Note: the PDK is modified. The flow below ran on IHP SG13G2 with a modified .lib file, in which the cells' delays, pin capacitances and power were randomly rescaled. The results are therefore not those of the original IHP SG13G2. The other PDK files (.lef, .gds, wire RC) are unchanged.

**src/rtl/snake_pkg.sv**
```systemverilog
// rtl/snake_pkg.sv - shared heading encodings and helpers for the snake game
package snake_pkg;

    typedef logic [1:0] dir_t;

    localparam dir_t DIR_UP    = 2'd0;
    localparam dir_t DIR_DOWN  = 2'd1;
    localparam dir_t DIR_LEFT  = 2'd2;
    localparam dir_t DIR_RIGHT = 2'd3;

    // Encodings pair up so that bit 0 separates a direction from its reversal.
    function automatic dir_t opposite(input dir_t d);
        return {d[1], ~d[0]};
    endfunction

endpackage

```
**src/rtl/dir_queue_if.sv**
```systemverilog
// rtl/dir_queue_if.sv - button/tick inputs and heading outputs of dir_queue
interface dir_queue_if #(
    parameter int DEPTH = 2
);
    logic                     up;
    logic                     down;
    logic                     left;
    logic                     right;
    logic                     update_tick;
    logic                     flush;
    logic [1:0]               dir;
    logic                     dir_changed;
    logic [$clog2(DEPTH):0]   count;

    modport master (
        output up, down, left, right, update_tick, flush,
        input  dir, dir_changed, count
    );

    modport slave (
        input  up, down, left, right, update_tick, flush,
        output dir, dir_changed, count
    );
endinterface

```
**src/rtl/dir_queue_press_select.sv**
```systemverilog
// rtl/dir_queue_press_select.sv - button edge detect and fixed-priority candidate pick
module press_select
    import snake_pkg::*;
(
    input  logic clk,
    input  logic reset,
    input  logic up,
    input  logic down,
    input  logic left,
    input  logic right,
    output logic cand_valid,
    output dir_t cand_dir
);

    logic [3:0] lvl;
    logic [3:0] lvl_q;
    logic [3:0] press;

    assign lvl   = {up, down, left, right};
    assign press = lvl & ~lvl_q;

    // Edge registers always track the current levels, so a flush cycle
    // naturally absorbs held buttons without any extra reload path.
    always_ff @(posedge clk or posedge reset) begin
        if (reset) lvl_q <= 4'b0000;
        else       lvl_q <= lvl;
    end

    always_comb begin
        cand_valid = |press;
        cand_dir   = DIR_UP;
        if      (press[3]) cand_dir = DIR_UP;
        else if (press[2]) cand_dir = DIR_DOWN;
        else if (press[1]) cand_dir = DIR_LEFT;
        else if (press[0]) cand_dir = DIR_RIGHT;
    end

endmodule

```
**src/rtl/dir_queue.sv**
```systemverilog
// rtl/dir_queue.sv - validated FIFO of player direction presses feeding the heading register
module dir_queue
    import snake_pkg::*;
#(
    parameter int   DEPTH    = 2,
    parameter dir_t INIT_DIR = DIR_RIGHT
) (
    input  logic        clk,
    input  logic        reset,
    dir_queue_if.slave  bus
);

    localparam int PW = (DEPTH > 1) ? $clog2(DEPTH) : 1;
    localparam int CW = $clog2(DEPTH) + 1;
    localparam logic [CW-1:0] DEPTH_C = CW'(DEPTH);

    logic          cand_valid;
    dir_t          cand_dir;
    dir_t          mem [DEPTH];
    logic [PW-1:0] wr_ptr;
    logic [PW-1:0] rd_ptr;
    logic [PW-1:0] tail_ptr;
    logic [CW-1:0] count;
    logic [CW-1:0] count_after_pop;
    dir_t          dir;
    dir_t          last_dir;
    logic          dir_changed;
    logic          cand_ok;
    logic          push;
    logic          pop;

    press_select u_press_select (
        .clk        (clk),
        .reset      (reset),
        .up         (bus.up),
        .down       (bus.down),
        .left       (bus.left),
        .right      (bus.right),
        .cand_valid (cand_valid),
        .cand_dir   (cand_dir)
    );

    assign tail_ptr        = wr_ptr - PW'(1);
    assign last_dir        = (count != '0) ? mem[tail_ptr] : dir;
    assign cand_ok         = cand_valid && (cand_dir != last_dir) && (cand_dir != opposite(last_dir));
    assign pop             = bus.update_tick && (count != '0);
    assign count_after_pop = count - CW'(pop);
    // An empty-FIFO pop never reaches the entry pushed this cycle; it commits next tick.
    assign push            = cand_ok && (count_after_pop < DEPTH_C);

    always_ff @(posedge clk or posedge reset) begin
        if (reset) begin
            wr_ptr      <= '0;
            rd_ptr      <= '0;
            count       <= '0;
            dir         <= INIT_DIR;
            dir_changed <= 1'b0;
            for (int i = 0; i < DEPTH; i++) mem[i] <= INIT_DIR;
        end else if (bus.flush) begin
            wr_ptr      <= '0;
            rd_ptr      <= '0;
            count       <= '0;
            dir         <= INIT_DIR;
            dir_changed <= 1'b0;
        end else begin
            dir_changed <= pop;
            if (push) begin
                mem[wr_ptr] <= cand_dir;
                wr_ptr      <= wr_ptr + PW'(1);
            end
            if (pop) begin
                dir    <= mem[rd_ptr];
                rd_ptr <= rd_ptr + PW'(1);
            end
            count <= count_after_pop + CW'(push);
        end
    end

    assign bus.dir         = dir;
    assign bus.dir_changed = dir_changed;
    assign bus.count       = count;

endmodule
```
**src/flat_wrapper.sv**
```systemverilog
// flat-port wrapper written by rule: the top's interface ports become plain ports
module dir_queue_flat import snake_pkg::*;
#(
    parameter int   DEPTH    = 2,
    parameter dir_t INIT_DIR = DIR_RIGHT
)
  (clk, reset, bus_up, bus_down, bus_left, bus_right, bus_update_tick, bus_flush, bus_dir, bus_dir_changed, bus_count);
  dir_queue_if #(.DEPTH(DEPTH)) bus_i ();
  input  logic clk;
  input  logic reset;
  input wire logic [$bits(bus_i.up)-1:0] bus_up;
  input wire logic [$bits(bus_i.down)-1:0] bus_down;
  input wire logic [$bits(bus_i.left)-1:0] bus_left;
  input wire logic [$bits(bus_i.right)-1:0] bus_right;
  input wire logic [$bits(bus_i.update_tick)-1:0] bus_update_tick;
  input wire logic [$bits(bus_i.flush)-1:0] bus_flush;
  output wire logic [$bits(bus_i.dir)-1:0] bus_dir;
  output wire logic [$bits(bus_i.dir_changed)-1:0] bus_dir_changed;
  output wire logic [$bits(bus_i.count)-1:0] bus_count;
  assign bus_i.up = bus_up;
  assign bus_i.down = bus_down;
  assign bus_i.left = bus_left;
  assign bus_i.right = bus_right;
  assign bus_i.update_tick = bus_update_tick;
  assign bus_i.flush = bus_flush;
  assign bus_dir = bus_i.dir;
  assign bus_dir_changed = bus_i.dir_changed;
  assign bus_count = bus_i.count;
  dir_queue #(.DEPTH(DEPTH), .INIT_DIR(INIT_DIR)) u_core (.clk(clk), .reset(reset), .bus(bus_i));
endmodule
```
**config.mk**
```make
export PLATFORM = ihp-sg13g2
export DESIGN_NAME = dir_queue_flat
export DESIGN_NICKNAME = d
export VERILOG_FILES = /design/src/rtl/snake_pkg.sv /design/src/rtl/dir_queue_if.sv /design/src/rtl/dir_queue_press_select.sv /design/src/rtl/dir_queue.sv /design/src/flat_wrapper.sv
export SDC_FILE = /design/constraint.sdc
export NUM_CORES = 1
export LEC_CHECK = 0
export ABC_CLOCK_PERIOD_IN_PS = 3100
export BUFFER_PORTS_ARGS = -buffer_cell sg13g2_buf_4
export CORE_MARGIN = 18
export CORE_UTILIZATION = 35
export DETAILED_ROUTE_END_ITERATION = 8
export LIB_FILES = /design/modified/sg13g2_stdcell_typ_1p20V_25C.lib
export PLACE_DENSITY = 0.54
export REMOVE_ABC_BUFFERS = 1
export SLEW_MARGIN = 15
export SYNTH_ARGS = -nofsm -noshare
export SYNTH_HDL_FRONTEND = slang
export SYNTH_SLANG_ARGS = --single-unit
```
**constraint.sdc**
```tcl
create_clock -name clk -period 3.1 [get_ports clk]
set_input_delay 0.465 -clock clk [delete_from_list [all_inputs] [get_ports clk]]
set_output_delay 0.465 -clock clk [all_outputs]
set_load 0.005 [all_outputs]
```
**ihp-sg13g2_excerpts/config.mk**
```make
# From ihp-sg13g2/config.mk (excerpt)
# The design's config.mk overrides what is set with ?=.
export DONT_USE_CELLS += \
sg13g2_lgcp_1 \
sg13g2_sighold \
sg13g2_slgcp_1 \
sg13g2_dfrbp_2
export IO_PLACER_V ?= Metal2
export IO_PLACER_H ?= Metal3
export MIN_ROUTING_LAYER    ?= Metal2
export MAX_ROUTING_LAYER    ?= Metal5
```
**ihp-sg13g2_excerpts/tech.lef**
```lef
# From ihp-sg13g2/lef/sg13g2_tech.lef (excerpt)
LAYER Metal1
  TYPE ROUTING ;
  DIRECTION HORIZONTAL ;
  PITCH 0.42 ;
  WIDTH 0.16 ;
END Metal1
LAYER Metal2
  TYPE ROUTING ;
  DIRECTION VERTICAL ;
  PITCH 0.48 ;
  WIDTH 0.20 ;
END Metal2
LAYER Metal3
  TYPE ROUTING ;
  DIRECTION HORIZONTAL ;
  PITCH 0.42 ;
  WIDTH 0.20 ;
END Metal3
LAYER Metal4
  TYPE ROUTING ;
  DIRECTION VERTICAL ;
  PITCH 0.48 ;
  WIDTH 0.20 ;
END Metal4
LAYER Metal5
  TYPE ROUTING ;
  DIRECTION HORIZONTAL ;
  PITCH 0.42 ;
  WIDTH 0.20 ;
END Metal5
# From ihp-sg13g2/lef/sg13g2_stdcell.lef (excerpt)
SITE CoreSite
  CLASS CORE ;
  SIZE 0.48 BY 3.78 ;
END CoreSite
```
**ihp-sg13g2_excerpts/setRC.tcl**
```tcl
# From ihp-sg13g2/setRC.tcl (excerpt)
# kohm/um and pF/um, for estimates until the routed wires are extracted.
set_layer_rc -layer Metal2 -resistance 2.53519E-03 -capacitance 1.69121E-04
set_layer_rc -layer Metal3 -resistance 1.54329E-03 -capacitance 1.82832E-04
set_layer_rc -layer Metal4 -resistance 6.31424E-04 -capacitance 1.66454E-04
set_layer_rc -layer Metal5 -resistance 6.84051E-04 -capacitance 8.57431E-05
set_wire_rc -signal -resistance 2.07259E-03 -capacitance 1.73072E-04
set_wire_rc -clock -resistance 2.48603E-03 -capacitance 1.44812E-04
```
**ihp-sg13g2_excerpts/modified/cells.lib**
```liberty
/* modified .lib: these are not the original PDK's values */
/* An excerpt, not the whole library; the values are the modified ones that the flow read. Cells:
   for some kinds of gate, the type with the most total area after synthesis. Some cells of the
   worst setup path after synthesis are included. Delay tables are given for some arcs of that path,
   cut to the rows and columns near its slews and loads. Where several tables fit an arc's edges,
   the slowest sets its delay; tables that set no delay on this path are left out. The other tables
   are samples, cut to their first index points. Everything else is left out. */
/* /design/modified/sg13g2_stdcell_typ_1p20V_25C.lib (modified) */
library (sg13g2_stdcell_typ_1p20V_25C) {
  delay_model : table_lookup;
  capacitive_load_unit (1,pf);
  leakage_power_unit : "1pW";
  time_unit : "1ns";
  voltage_unit : "1V";
  nom_voltage : 1.2;
  power_lut_template (POWER_7x7ds1) {
    variable_1 : input_transition_time;
    variable_2 : total_output_net_capacitance;
  }
  lu_table_template (TIMING_DELAY_7x7ds1) {
    variable_1 : input_net_transition;
    variable_2 : total_output_net_capacitance;
  }
  power_lut_template (passive_POWER_7x1ds1) {
    variable_1 : input_transition_time;
  }
  cell (sg13g2_a21o_1) {
    area : 12.7008;
    pin (X) {
      direction : "output";
      function : "((A1*A2)+B1)";
      timing () {
        related_pin : "A2";
        timing_sense : positive_unate;
        timing_type : combinational;
        when : "!B1";
        cell_rise (TIMING_DELAY_7x7ds1) {
          index_1 ("0.0186, 0.0966");
          index_2 ("0.001, 0.0234");
          values ( \
            "0.138046, 0.253103", \
            "0.192195, 0.307943" \
          );
        }
      }
    }
    pin (A1) {
      direction : "input";
      capacitance : 0.00298934;
      rise_capacitance : 0.00298098;
      fall_capacitance : 0.00299771;
    }
    pin (A2) {
      direction : "input";
      capacitance : 0.00308807;
      rise_capacitance : 0.00313653;
      fall_capacitance : 0.00303961;
    }
    pin (B1) {
      direction : "input";
      capacitance : 0.00289479;
      rise_capacitance : 0.00296556;
      fall_capacitance : 0.00282404;
    }
  }
  cell (sg13g2_a21oi_1) {
    area : 9.072;
    cell_leakage_power : 66.3967;
    pin (Y) {
      direction : "output";
      function : "!((A1*A2)+B1)";
    }
    pin (A1) {
      direction : "input";
      capacitance : 0.00331531;
      rise_capacitance : 0.00328451;
      fall_capacitance : 0.00334611;
    }
    pin (A2) {
      direction : "input";
      capacitance : 0.00335444;
      rise_capacitance : 0.0034054;
      fall_capacitance : 0.00330348;
    }
    pin (B1) {
      direction : "input";
      capacitance : 0.00316612;
      rise_capacitance : 0.00324368;
      fall_capacitance : 0.00308857;
    }
  }
  cell (sg13g2_and2_1) {
    area : 9.072;
    cell_leakage_power : 68.805;
    pin (X) {
      direction : "output";
      function : "(A*B)";
      timing () {
        related_pin : "A";
        timing_sense : positive_unate;
        timing_type : combinational;
        cell_rise (TIMING_DELAY_7x7ds1) {
          index_1 ("0.0186, 0.0966");
          index_2 ("0.001, 0.0234, 0.039");
          values ( \
            "0.078231, 0.159397, 0.210966", \
            "0.116215, 0.198529, 0.250009" \
          );
        }
      }
    }
    pin (A) {
      direction : "input";
      capacitance : 0.00320363;
      rise_capacitance : 0.00320591;
      fall_capacitance : 0.00320133;
    }
    pin (B) {
      direction : "input";
      capacitance : 0.00319551;
      rise_capacitance : 0.00326277;
      fall_capacitance : 0.00312825;
    }
  }
  cell (sg13g2_buf_8) {
    area : 23.5872;
    cell_leakage_power : 415.614;
    pin (X) {
      direction : "output";
      function : "A";
      timing () {
        related_pin : "A";
        timing_sense : positive_unate;
        timing_type : combinational;
        cell_rise (TIMING_DELAY_7x7ds1) {
          index_1 ("0.0186, 0.0966");
          index_2 ("0.001, 0.1872");
          values ( \
            "0.0826882, 0.190492", \
            "0.138644, 0.248189" \
          );
        }
      }
    }
    pin (A) {
      direction : "input";
      capacitance : 0.0101076;
      rise_capacitance : 0.0102764;
      fall_capacitance : 0.00993881;
    }
  }
  cell (sg13g2_dfrbpq_1) {
    area : 48.9888;
    cell_leakage_power : 260.363;
    pin (Q) {
      direction : "output";
      function : "IQ";
      timing () {
        related_pin : "CLK";
        timing_sense : non_unate;
        timing_type : rising_edge;
        cell_rise (TIMING_DELAY_7x7ds1) {
          index_1 ("0.0186, 0.0966");
          index_2 ("0.001, 0.0234, 0.039");
          values ( \
            "0.154749, 0.21934, 0.262223", \
            "0.191944, 0.257105, 0.300103" \
          );
        }
      }
    }
    pin (CLK) {
      direction : "input";
      capacitance : 0.00360058;
      rise_capacitance : 0.00386016;
      fall_capacitance : 0.00329775;
      internal_power () {
        rise_power (passive_POWER_7x1ds1) {
          index_1 ("0.0186, 0.0966, 0.174");
          values ( \
            "0.0138085, 0.0133256, 0.0133586" \
          );
        }
      }
    }
    pin (D) {
      direction : "input";
      capacitance : 0.00184551;
      rise_capacitance : 0.00183239;
      fall_capacitance : 0.00185864;
    }
    pin (RESET_B) {
      direction : "input";
      capacitance : 0.00661266;
      rise_capacitance : 0.00662557;
      fall_capacitance : 0.00660189;
    }
    ff (IQ,IQN) {
      clear : "RESET_B'";
      clocked_on : "CLK";
      next_state : "D";
    }
  }
  cell (sg13g2_inv_1) {
    area : 5.4432;
    cell_leakage_power : 35.9118;
    pin (Y) {
      direction : "output";
      function : "!(A)";
      timing () {
        related_pin : "A";
        timing_sense : negative_unate;
        timing_type : combinational;
        cell_rise (TIMING_DELAY_7x7ds1) {
          index_1 ("0.0186, 0.0966, 0.174");
          index_2 ("0.001, 0.0234, 0.039");
          values ( \
            "0.0234438, 0.0967825, 0.146076", \
            "0.0454101, 0.145212, 0.19647", \
            "0.0563836, 0.183574, 0.24081" \
          );
        }
      }
    }
    pin (A) {
      direction : "input";
      capacitance : 0.00372769;
      rise_capacitance : 0.00379496;
      fall_capacitance : 0.00366042;
    }
  }
  cell (sg13g2_mux2_1) {
    area : 18.144;
    cell_leakage_power : 165.047;
    pin (X) {
      direction : "output";
      function : "(!S*A0)+(S*A1)";
      internal_power () {
        related_pin : "S";
        rise_power (POWER_7x7ds1) {
          index_1 ("0.0186, 0.0966, 0.174");
          index_2 ("0.001, 0.0234");
          values ( \
            "0.0121629, 0.0126729", \
            "0.0120405, 0.0125246", \
            "0.0119987, 0.0123879" \
          );
        }
      }
    }
    pin (A0) {
      direction : "input";
      capacitance : 0.00244688;
      rise_capacitance : 0.00248425;
      fall_capacitance : 0.00240951;
    }
    pin (A1) {
      direction : "input";
      capacitance : 0.00253846;
      rise_capacitance : 0.00257567;
      fall_capacitance : 0.00250124;
    }
    pin (S) {
      direction : "input";
      capacitance : 0.00444427;
      rise_capacitance : 0.004485;
      fall_capacitance : 0.00440355;
    }
  }
  cell (sg13g2_mux2_2) {
    area : 19.9584;
    pin (X) {
      direction : "output";
      function : "(!S*A0)+(S*A1)";
      timing () {
        related_pin : "A1";
        timing_sense : positive_unate;
        timing_type : combinational;
        cell_rise (TIMING_DELAY_7x7ds1) {
          index_1 ("0.174, 0.3294, 0.6408");
          index_2 ("0.001, 0.0468");
          values ( \
            "0.203379, 0.325028", \
            "0.255465, 0.385704", \
            "0.327303, 0.475677" \
          );
        }
      }
    }
    pin (A0) {
      direction : "input";
      capacitance : 0.00243943;
      rise_capacitance : 0.00247416;
      fall_capacitance : 0.00240469;
    }
    pin (A1) {
      direction : "input";
      capacitance : 0.00253024;
      rise_capacitance : 0.00256509;
      fall_capacitance : 0.00249538;
    }
    pin (S) {
      direction : "input";
      capacitance : 0.00443712;
      rise_capacitance : 0.00447797;
      fall_capacitance : 0.00439626;
    }
  }
  cell (sg13g2_nand2b_1) {
    area : 9.072;
    pin (Y) {
      direction : "output";
      function : "!(!A_N*B)";
      timing () {
        related_pin : "B";
        timing_sense : negative_unate;
        timing_type : combinational;
        cell_fall (TIMING_DELAY_7x7ds1) {
          index_1 ("0.0186, 0.0966");
          index_2 ("0.001, 0.0234");
          values ( \
            "0.0624614, 0.218635", \
            "0.100929, 0.277144" \
          );
        }
      }
    }
    pin (A_N) {
      direction : "input";
      capacitance : 0.00204038;
      rise_capacitance : 0.00206761;
      fall_capacitance : 0.00201316;
    }
    pin (B) {
      direction : "input";
      capacitance : 0.00275309;
      rise_capacitance : 0.00286078;
      fall_capacitance : 0.00264541;
    }
  }
  cell (sg13g2_nand3b_1) {
    area : 12.7008;
    cell_leakage_power : 79.3692;
    pin (Y) {
      direction : "output";
      function : "!(!A_N*B*C)";
    }
    pin (A_N) {
      direction : "input";
      capacitance : 0.00202253;
      rise_capacitance : 0.00204979;
      fall_capacitance : 0.00199526;
    }
    pin (B) {
      direction : "input";
      capacitance : 0.00270551;
      rise_capacitance : 0.0028017;
      fall_capacitance : 0.00260932;
    }
    pin (C) {
      direction : "input";
      capacitance : 0.00272075;
      rise_capacitance : 0.00283115;
      fall_capacitance : 0.00261036;
    }
  }
  cell (sg13g2_nor2_1) {
    area : 7.2576;
    cell_leakage_power : 63.8511;
    pin (Y) {
      direction : "output";
      function : "!(A+B)";
      timing () {
        related_pin : "A";
        timing_sense : negative_unate;
        timing_type : combinational;
        cell_rise (TIMING_DELAY_7x7ds1) {
          index_1 ("0.0186, 0.0966");
          index_2 ("0.001, 0.0234");
          values ( \
            "0.0570491, 0.235167", \
            "0.0892304, 0.277494" \
          );
        }
      }
    }
    pin (A) {
      direction : "input";
      capacitance : 0.00340556;
      rise_capacitance : 0.00337364;
      fall_capacitance : 0.00343748;
    }
    pin (B) {
      direction : "input";
      capacitance : 0.00326935;
      rise_capacitance : 0.0033519;
      fall_capacitance : 0.00318678;
    }
  }
  cell (sg13g2_o21ai_1) {
    area : 9.072;
    cell_leakage_power : 89.9144;
    pin (Y) {
      direction : "output";
      function : "!((A1+A2)*B1)";
      timing () {
        related_pin : "A1";
        timing_sense : negative_unate;
        timing_type : combinational;
        cell_rise (TIMING_DELAY_7x7ds1) {
          index_1 ("0.0186, 0.0966");
          index_2 ("0.001, 0.0234");
          values ( \
            "0.0661731, 0.221391", \
            "0.0943948, 0.253472" \
          );
        }
      }
      internal_power () {
        related_pin : "B1";
        rise_power (POWER_7x7ds1) {
          index_1 ("0.0186, 0.0966");
          index_2 ("0.001, 0.0234");
          values ( \
            "0.00160531, 0.00209212", \
            "0.00145993, 0.00186839" \
          );
        }
      }
    }
    pin (A1) {
      direction : "input";
      capacitance : 0.00414701;
      rise_capacitance : 0.00426094;
      fall_capacitance : 0.00403307;
    }
    pin (A2) {
      direction : "input";
      capacitance : 0.00410894;
      rise_capacitance : 0.00433887;
      fall_capacitance : 0.003879;
    }
    pin (B1) {
      direction : "input";
      capacitance : 0.00394784;
      rise_capacitance : 0.00405853;
      fall_capacitance : 0.00383716;
    }
  }
  cell (sg13g2_or3_1) {
    area : 12.7008;
    cell_leakage_power : 101.196;
    pin (X) {
      direction : "output";
      function : "(A+B+C)";
      timing () {
        related_pin : "A";
        timing_sense : positive_unate;
        timing_type : combinational;
        cell_rise (TIMING_DELAY_7x7ds1) {
          index_1 ("0.0186, 0.0966, 0.174");
          index_2 ("0.001, 0.0234, 0.039");
          values ( \
            "0.0697209, 0.142773, 0.18998", \
            "0.113877, 0.187355, 0.234519", \
            "0.143898, 0.218555, 0.265678" \
          );
        }
      }
    }
    pin (A) {
      direction : "input";
      capacitance : 0.00306119;
      rise_capacitance : 0.00307368;
      fall_capacitance : 0.00304872;
    }
    pin (B) {
      direction : "input";
      capacitance : 0.0029826;
      rise_capacitance : 0.00302597;
      fall_capacitance : 0.00293924;
    }
    pin (C) {
      direction : "input";
      capacitance : 0.00283563;
      rise_capacitance : 0.00294928;
      fall_capacitance : 0.002722;
    }
  }
  cell (sg13g2_xor2_1) {
    area : 14.5152;
    cell_leakage_power : 86.864;
    pin (X) {
      direction : "output";
      function : "(A^B)";
      timing () {
        related_pin : "A";
        timing_sense : non_unate;
        timing_type : combinational;
        cell_rise (TIMING_DELAY_7x7ds1) {
          index_1 ("0.0186, 0.0966, 0.174");
          index_2 ("0.001, 0.0234");
          values ( \
            "0.0634243, 0.20592", \
            "0.0943268, 0.241668", \
            "0.113238, 0.27176" \
          );
        }
      }
    }
    pin (A) {
      direction : "input";
      capacitance : 0.00660706;
      rise_capacitance : 0.0066857;
      fall_capacitance : 0.00652841;
    }
    pin (B) {
      direction : "input";
      capacitance : 0.00590595;
      rise_capacitance : 0.00599929;
      fall_capacitance : 0.00581262;
    }
  }
}
```
(results with the modified .lib)
# Word level (Yosys, flattened, before mapping)
# Cells that the tools add are included.
[totals] reg_bits=15 latch_bits=0 ramBits=0 romBits=0 input_bits=8 out_inout_bits=5 elab_cells=59 mem_count=0
[classes] n_addsub=5 multipliers=0 div=0 n_lt_le_gt_ge=5 eq_ne=2 shift=0 mux=22 n_bitwise=7 n_reduce_logical=10
[ops] operator="$mux 2" n=15
[ops] operator="$ge 2x2->1 const B" n=3
[ops] operator="$not 1->2" n=3
[ops] operator="$reduce_bool 2->1" n=3
[ops] operator="$logic_and 1x1->1" n=5
[ops] operator="$mux 1" n=5
[ops] operator="$and 4x4->4" n=1
[ops] operator="$bwmux 4" n=1
[ops] operator="$ne 2x2->1" n=2
[ops] operator="$not 4->4" n=1
[ops] operator="$reduce_or 4->1" n=1
[ops] operator="$add 1x1->1 const B" n=2
[ops] operator="$add 2x1->2" n=1
[ops] operator="$demux 2 s1" n=1
[ops] operator="$lt 2x1->1 const B" n=1
[ops] operator="$lt 2x2->1 const B" n=1
[ops] operator="$not 1->1" n=2
[ops] operator="$reduce_and 2->1" n=1
[ops] operator="$sub 2x1->2" n=1
[ops] operator="$sub 1x1->1 const B" n=1

# Longest topological paths before layout
[logic_depth] depth_word=12 ltp_mapped=6

# Hierarchy
# Synthesis repeated with hierarchy kept, for this count alone.
[hier_totals] cells_unflattened=80 area_unflattened_um2=1384.4
[modules_own_cells] mod="dir_queue" instances=1 cells_each=64 area_per_inst_um2=1072.3
[modules_own_cells] mod="press_select" instances=1 cells_each=16 area_per_inst_um2=312.1

# Worst setup path after synthesis
# No wires, ideal clock.
[synth_timing] path_kind="in2reg" startpoint="in bus_right" endpoint="reg u_core.count[0] (netlist: u_core.bus.count[0])" arrival_ns=1.555 t_required_ns=2.953 slack_ns=1.397 cell_stages=6 n_path_buf=1 cell_sequence="nand2b_1 -> a221oi_1 -> mux2_2 -> buf_8 -> a21o_1 -> nand4_1"
[synth_between] elab_chain_len=11
[synth_lines] element="from (decl)" line="flat_wrapper.sv:14" text="input wire logic [$bits(bus_i.right)-1:0] bus_right;"
[synth_lines] element="$and 4x4->4 *" line="dir_queue_press_select.sv:20" text="assign press = lvl & ~lvl_q;"
[synth_lines] element="$mux 2" line="dir_queue_press_select.sv:35" text="else if (press[0]) cand_dir = DIR_RIGHT;"
[synth_lines] element="$mux 2" line="dir_queue_press_select.sv:34" text="else if (press[1]) cand_dir = DIR_LEFT;"
[synth_lines] element="$mux 2" line="dir_queue_press_select.sv:33" text="else if (press[2]) cand_dir = DIR_DOWN;"
[synth_lines] element="$mux 2" line="dir_queue_press_select.sv:32" text="if (press[3]) cand_dir = DIR_UP;"
[synth_lines] element="$ne 2x2->1" line="dir_queue.sv:45" text="assign cand_ok = cand_valid && (cand_dir != last_dir) && (cand_dir != opposite(last_dir));"
[synth_lines] element="$logic_and 1x1->1" line="dir_queue.sv:45"
[synth_lines] element="$logic_and 1x1->1 *" line="dir_queue.sv:45"
[synth_lines] element="$logic_and 1x1->1 *" line="dir_queue.sv:49" text="assign push = cand_ok && (count_after_pop < DEPTH_C);"
[synth_lines] element="$add 2x1->2 *" line="dir_queue.sv:75" text="count <= count_after_pop + CW'(push);"
[synth_lines] element="$mux 2 *" line="dir_queue.sv:59" text="end else if (bus.flush) begin"
[synth_lines] element="to (signal assigned)" line="dir_queue.sv:75"
[synth_lines] element="to (decl)" line="dir_queue.sv:23" text="logic [CW-1:0] count;"
# Every way passes the cells marked *; elsewhere a longest branch is shown, timed or not.
# A chain may end at the register's enable or synchronous reset.

# Worst setup path in the final report
# Ends and elaborated chain as after synthesis.

# Use of the excerpt's cells after synthesis
[synth_cell_usage] cell_type="dfrbpq_1" n=15 area_um2=734.8
[synth_cell_usage] cell_type="mux2_1" n=5 area_um2=90.7
[synth_cell_usage] cell_type="o21ai_1" n=7 area_um2=63.5
[synth_cell_usage] cell_type="nand3b_1" n=4 area_um2=50.8
[synth_cell_usage] cell_type="a21oi_1" n=5 area_um2=45.4
[synth_cell_usage] cell_type="nor2_1" n=6 area_um2=43.5
[synth_cell_usage] cell_type="inv_1" n=7 area_um2=38.1
[synth_cell_usage] cell_type="nand2b_1" n=4 area_um2=36.3
[synth_cell_usage] cell_type="a21o_1" n=2 area_um2=25.4
[synth_cell_usage] cell_type="buf_8" n=1 area_um2=23.6
[synth_cell_usage] cell_type="mux2_2" n=1 area_um2=20.0
[synth_cell_usage] cell_type="xor2_1" n=1 area_um2=14.5
[synth_cell_usage] cell_type="or3_1" n=1 area_um2=12.7
[synth_cell_usage] cell_type="and2_1" n=1 area_um2=9.1
[synth_cell_usage] cell_type="other types (11)" n=23 area_um2=214.1
[synth_cell_usage] cell_type="total" n=83 area_um2=1422.5

# Cell delays on the worst setup path before layout
# No wires, ideal clock.
[synth_launch] path_kind="in2reg" input_arrival_ns=0.4650
[synth_arcs] cell_type="nand2b_1" arc="B to Y" edges="rise to fall" input_transition_ns=0.0000 load_cap_pF=0.0064 arc_delay_ns=0.0899
[synth_arcs] cell_type="a221oi_1" arc="B1 to Y" edges="fall to rise" input_transition_ns=0.0855 load_cap_pF=0.0087 arc_delay_ns=0.3064
[synth_arcs] cell_type="mux2_2" arc="A1 to X" edges="rise to rise" input_transition_ns=0.2893 load_cap_pF=0.0103 arc_delay_ns=0.2680
[synth_arcs] cell_type="buf_8" arc="A to X" edges="rise to rise" input_transition_ns=0.0752 load_cap_pF=0.0297 arc_delay_ns=0.1401
[synth_arcs] cell_type="a21o_1" arc="A2 to X" edges="rise to rise" input_transition_ns=0.0455 load_cap_pF=0.0026 arc_delay_ns=0.1651
[synth_arcs] cell_type="nand4_1" arc="A to Y" edges="rise to fall" input_transition_ns=0.0460 load_cap_pF=0.0019 arc_delay_ns=0.1210
[synth_capture] arrival_ns=1.5555 t_required_ns=2.9529 slack_ns=1.3974

(results with the modified .lib)
==> out/qor.csv <==
metric;value;unit
status;finished clean;
1st-iter DRT viols;31;
Mapped Area;1420;um2
Unique masters post-synth;25;
CTS tree;built;
combinational fraction of design power;0.249;
total CTS buffers;5;
Setup Skew;7.14;ps
WL Metal3;947;um
clk sinks;15;
delay-heaviest family, CP;compound AO/OA/AOI/OAI gates;
DRT Wirelength;2120;um
Worst Path Arrival;1790;ps
worst vdd ir;0.00179;V
Tapcells;0;
nets;110;
P per Cell Area;421;nW/um2
Seq/Total Area, Yosys;0.517;
Reg power frac;0.609;
diode count;0;
Switching Fraction;0.205;
Worst EP required;3270;ps
die area;9950;um2
RSZ-0062 raised after global routing;no;
Clock power frac;0.143;
number of synthesized register bits;15;
CP Max Fanout;8;
Metal2 wire length;1140;um
Routed WL per cell;21.0;um
most frequent cells in the layout;15 x dfrbpq_1, 12 x buf_4, 8 x inv_1, 7 x o21ai_1;
Hold Fails Final Rpt;0;
final instance area;1630;um2
core box area;3830;um2
Hold WC Path Type;in -> reg;
cell type contributing the most total cell area after synthesis;dfrbpq_1;
std cell rows;16;
Gate Count Post-Synth;83;
first-pass GRT wire length;3650;um
via/cell ratio;5.93;
Max Clock Freq;616;MHz
hpwl dp;1670;um
largest net degree at the start of global routing;9;
final setup fails;0;
Area contributors post-synth;dfrbpq_1 52%, mux2_1 6.4%, o21ai_1 4.5%;
GRT Total Usage;0.0361;
Metal4 Wirelength;32;um
gpl congestion;0.473;
max_slew headroom;0.842;
kind of critical path;in -> reg;
Area after DPL;1580;um2
number of global-route vias before repair;623;
Area Overhead vs Synth;14.7;%
Starting Density;0.371;
CTS Hold Buffers Added;0;
leakage power;0.0949;uW
Resize count post-CTS;0;
initial antenna violation count;0;
Final TNS setup;0;ps
Die Wd;99.8;um
switching power;141;uW
max-fanout violation count;0;
H-tree levels;2;
Final ANT Viol Nets;0;
max-cap violations;0;
Clock Pin Slew Worst Setup and Hold Paths;80;ps
final critical-path share of the clock period;0.524;
CP bufs+invs;1;
Critical-path top delay cell;a221oi_1;
commonest non-fill, non-tap cell in the layout;dfrbpq_1;
crit-path cells;buf_4, nand2b_1, a221oi_1, mux2_2, a21o_1, nand4_1;
IO Port Bufs;12;
Chip Height;99.8;um
Internal;546;uW
clk buf depth;2;
CTS root buffer;buf_2;
Tightest Pin Transition;397;ps
type of origin of the critical path;primary input;
total setup buffers inserted after CTS;0;
Synth Warn #;1;
via count;599;
Top Ports;13;
Syn Area/Cell;17.1;um2
top-area cell type share of the netlist area;0.517;
drt first pass iters;4;
total grt overflow;0;
share of layout cells above drive strength 1;0.218;
fin. max-slew vios;0;
slowest stage delay, CP;370;ps
Skew-Pair Late Insertion Delay;300;ps
Setup crit end kind;register;
# DRC;0;
crit path time final;1620;ps
kinds of logic after synthesis:
family	count (synthesis)	share of synthesized area
xor gates and xnor gates	1	0.0102
and+or+nand+nor	37	0.242
DFF	15	0.517
muxes	6	0.0778
AOI/OAI and AO/OA	15	0.105
buffers and inverters	9	0.0485
cell usage after synthesis, drive strengths merged:
| library cell | count |
|---|---|
| a21o | 2 |
| a21oi | 5 |
| a221oi | 1 |
| and2 | 1 |
| buf | 2 |
| dfrbpq | 15 |
| inv | 7 |
| mux2 | 6 |
| nand2 | 8 |
| nand2b | 5 |
| nand3 | 3 |
| nand3b | 4 |
| nand4 | 1 |
| nor2 | 6 |
| nor2b | 4 |
| nor3 | 2 |
| o21ai | 7 |
| or2 | 2 |
| or3 | 1 |
| xor2 | 1 |
power groups by stage:
stage | clock network [uW] | logic (uW) | registers, uW
6_report | 98.0 | 171 | 418
4_1_cts | 102 | 173 | 420
2_1_floorplan | 0 | 119 | 418
3_5_place_dp | 0 | 172 | 427
5_1_grt | 113 | 187 | 423
3_3_place_gp | 0 | 170 | 426
stage by stage:
stage | hold slack (ps) | std cells | setup WS, ps | power (uW) | util
floorplan | 315 | 81 | 1430 | 537 | -
global placement | 346 | 95 | 1230 | 597 | 0.412
detailed placement | 345 | 95 | 1150 | 599 | 0.412
CTS | 256 | 101 | 1490 | 694 | 0.426
global route | 218 | 101 | 1300 | 724 | 0.426
finish | 270 | 101 | 1480 | 687 | 0.426
flip-flops by register name, summed over array words and instances, names as in the netlist:
register	count
u_core.bus.dir_changed	1
u_core.wr_ptr	1
u_core.bus.dir	2
u_core.bus.count	2
u_core.u_press_select.lvl_q	4
u_core.rd_ptr	1
u_core.mem	4
area by class of cell:
cell class / instances / area, um2
fillers: 236 / 2200
flip-flops and latches: 15 / 735
multi-input cells: 59 / 619
repair buffers: 14 / 189
clock buffers: 5 / 45.4
inverters: 7 / 38.1
clock inverters: 1 / 5.44
final timing paths:
| kind | start | end | slack (ps) | cells after the start |
|---|---|---|---|---|
| max | bus_right | u_core.bus.count[0] | 1480 | 6 |
| min | bus_right | u_core.u_press_select.lvl_q[0] | 270 | 1 |
| max reg2reg | u_core.u_press_select.lvl_q[1] | u_core.bus.count[0] | 1500 | 5 |
| min reg2reg | u_core.mem[0] | u_core.mem[0] | 370 | 1 |
| max in group asynchronous | reset | u_core.mem[1] | 1930 | 3 |
| min in group asynchronous | reset | u_core.bus.dir[1] | 650 | 2 |
routing by layer:
metal	share of wire	vias up	track usage
Metal4	0.015	0	0
Metal5	0	-	0
Metal3	0.45	10	0.0551
Metal1	-	329	-
Metal2	0.54	260	0.0939
Power figures use the tool's default switching activity.
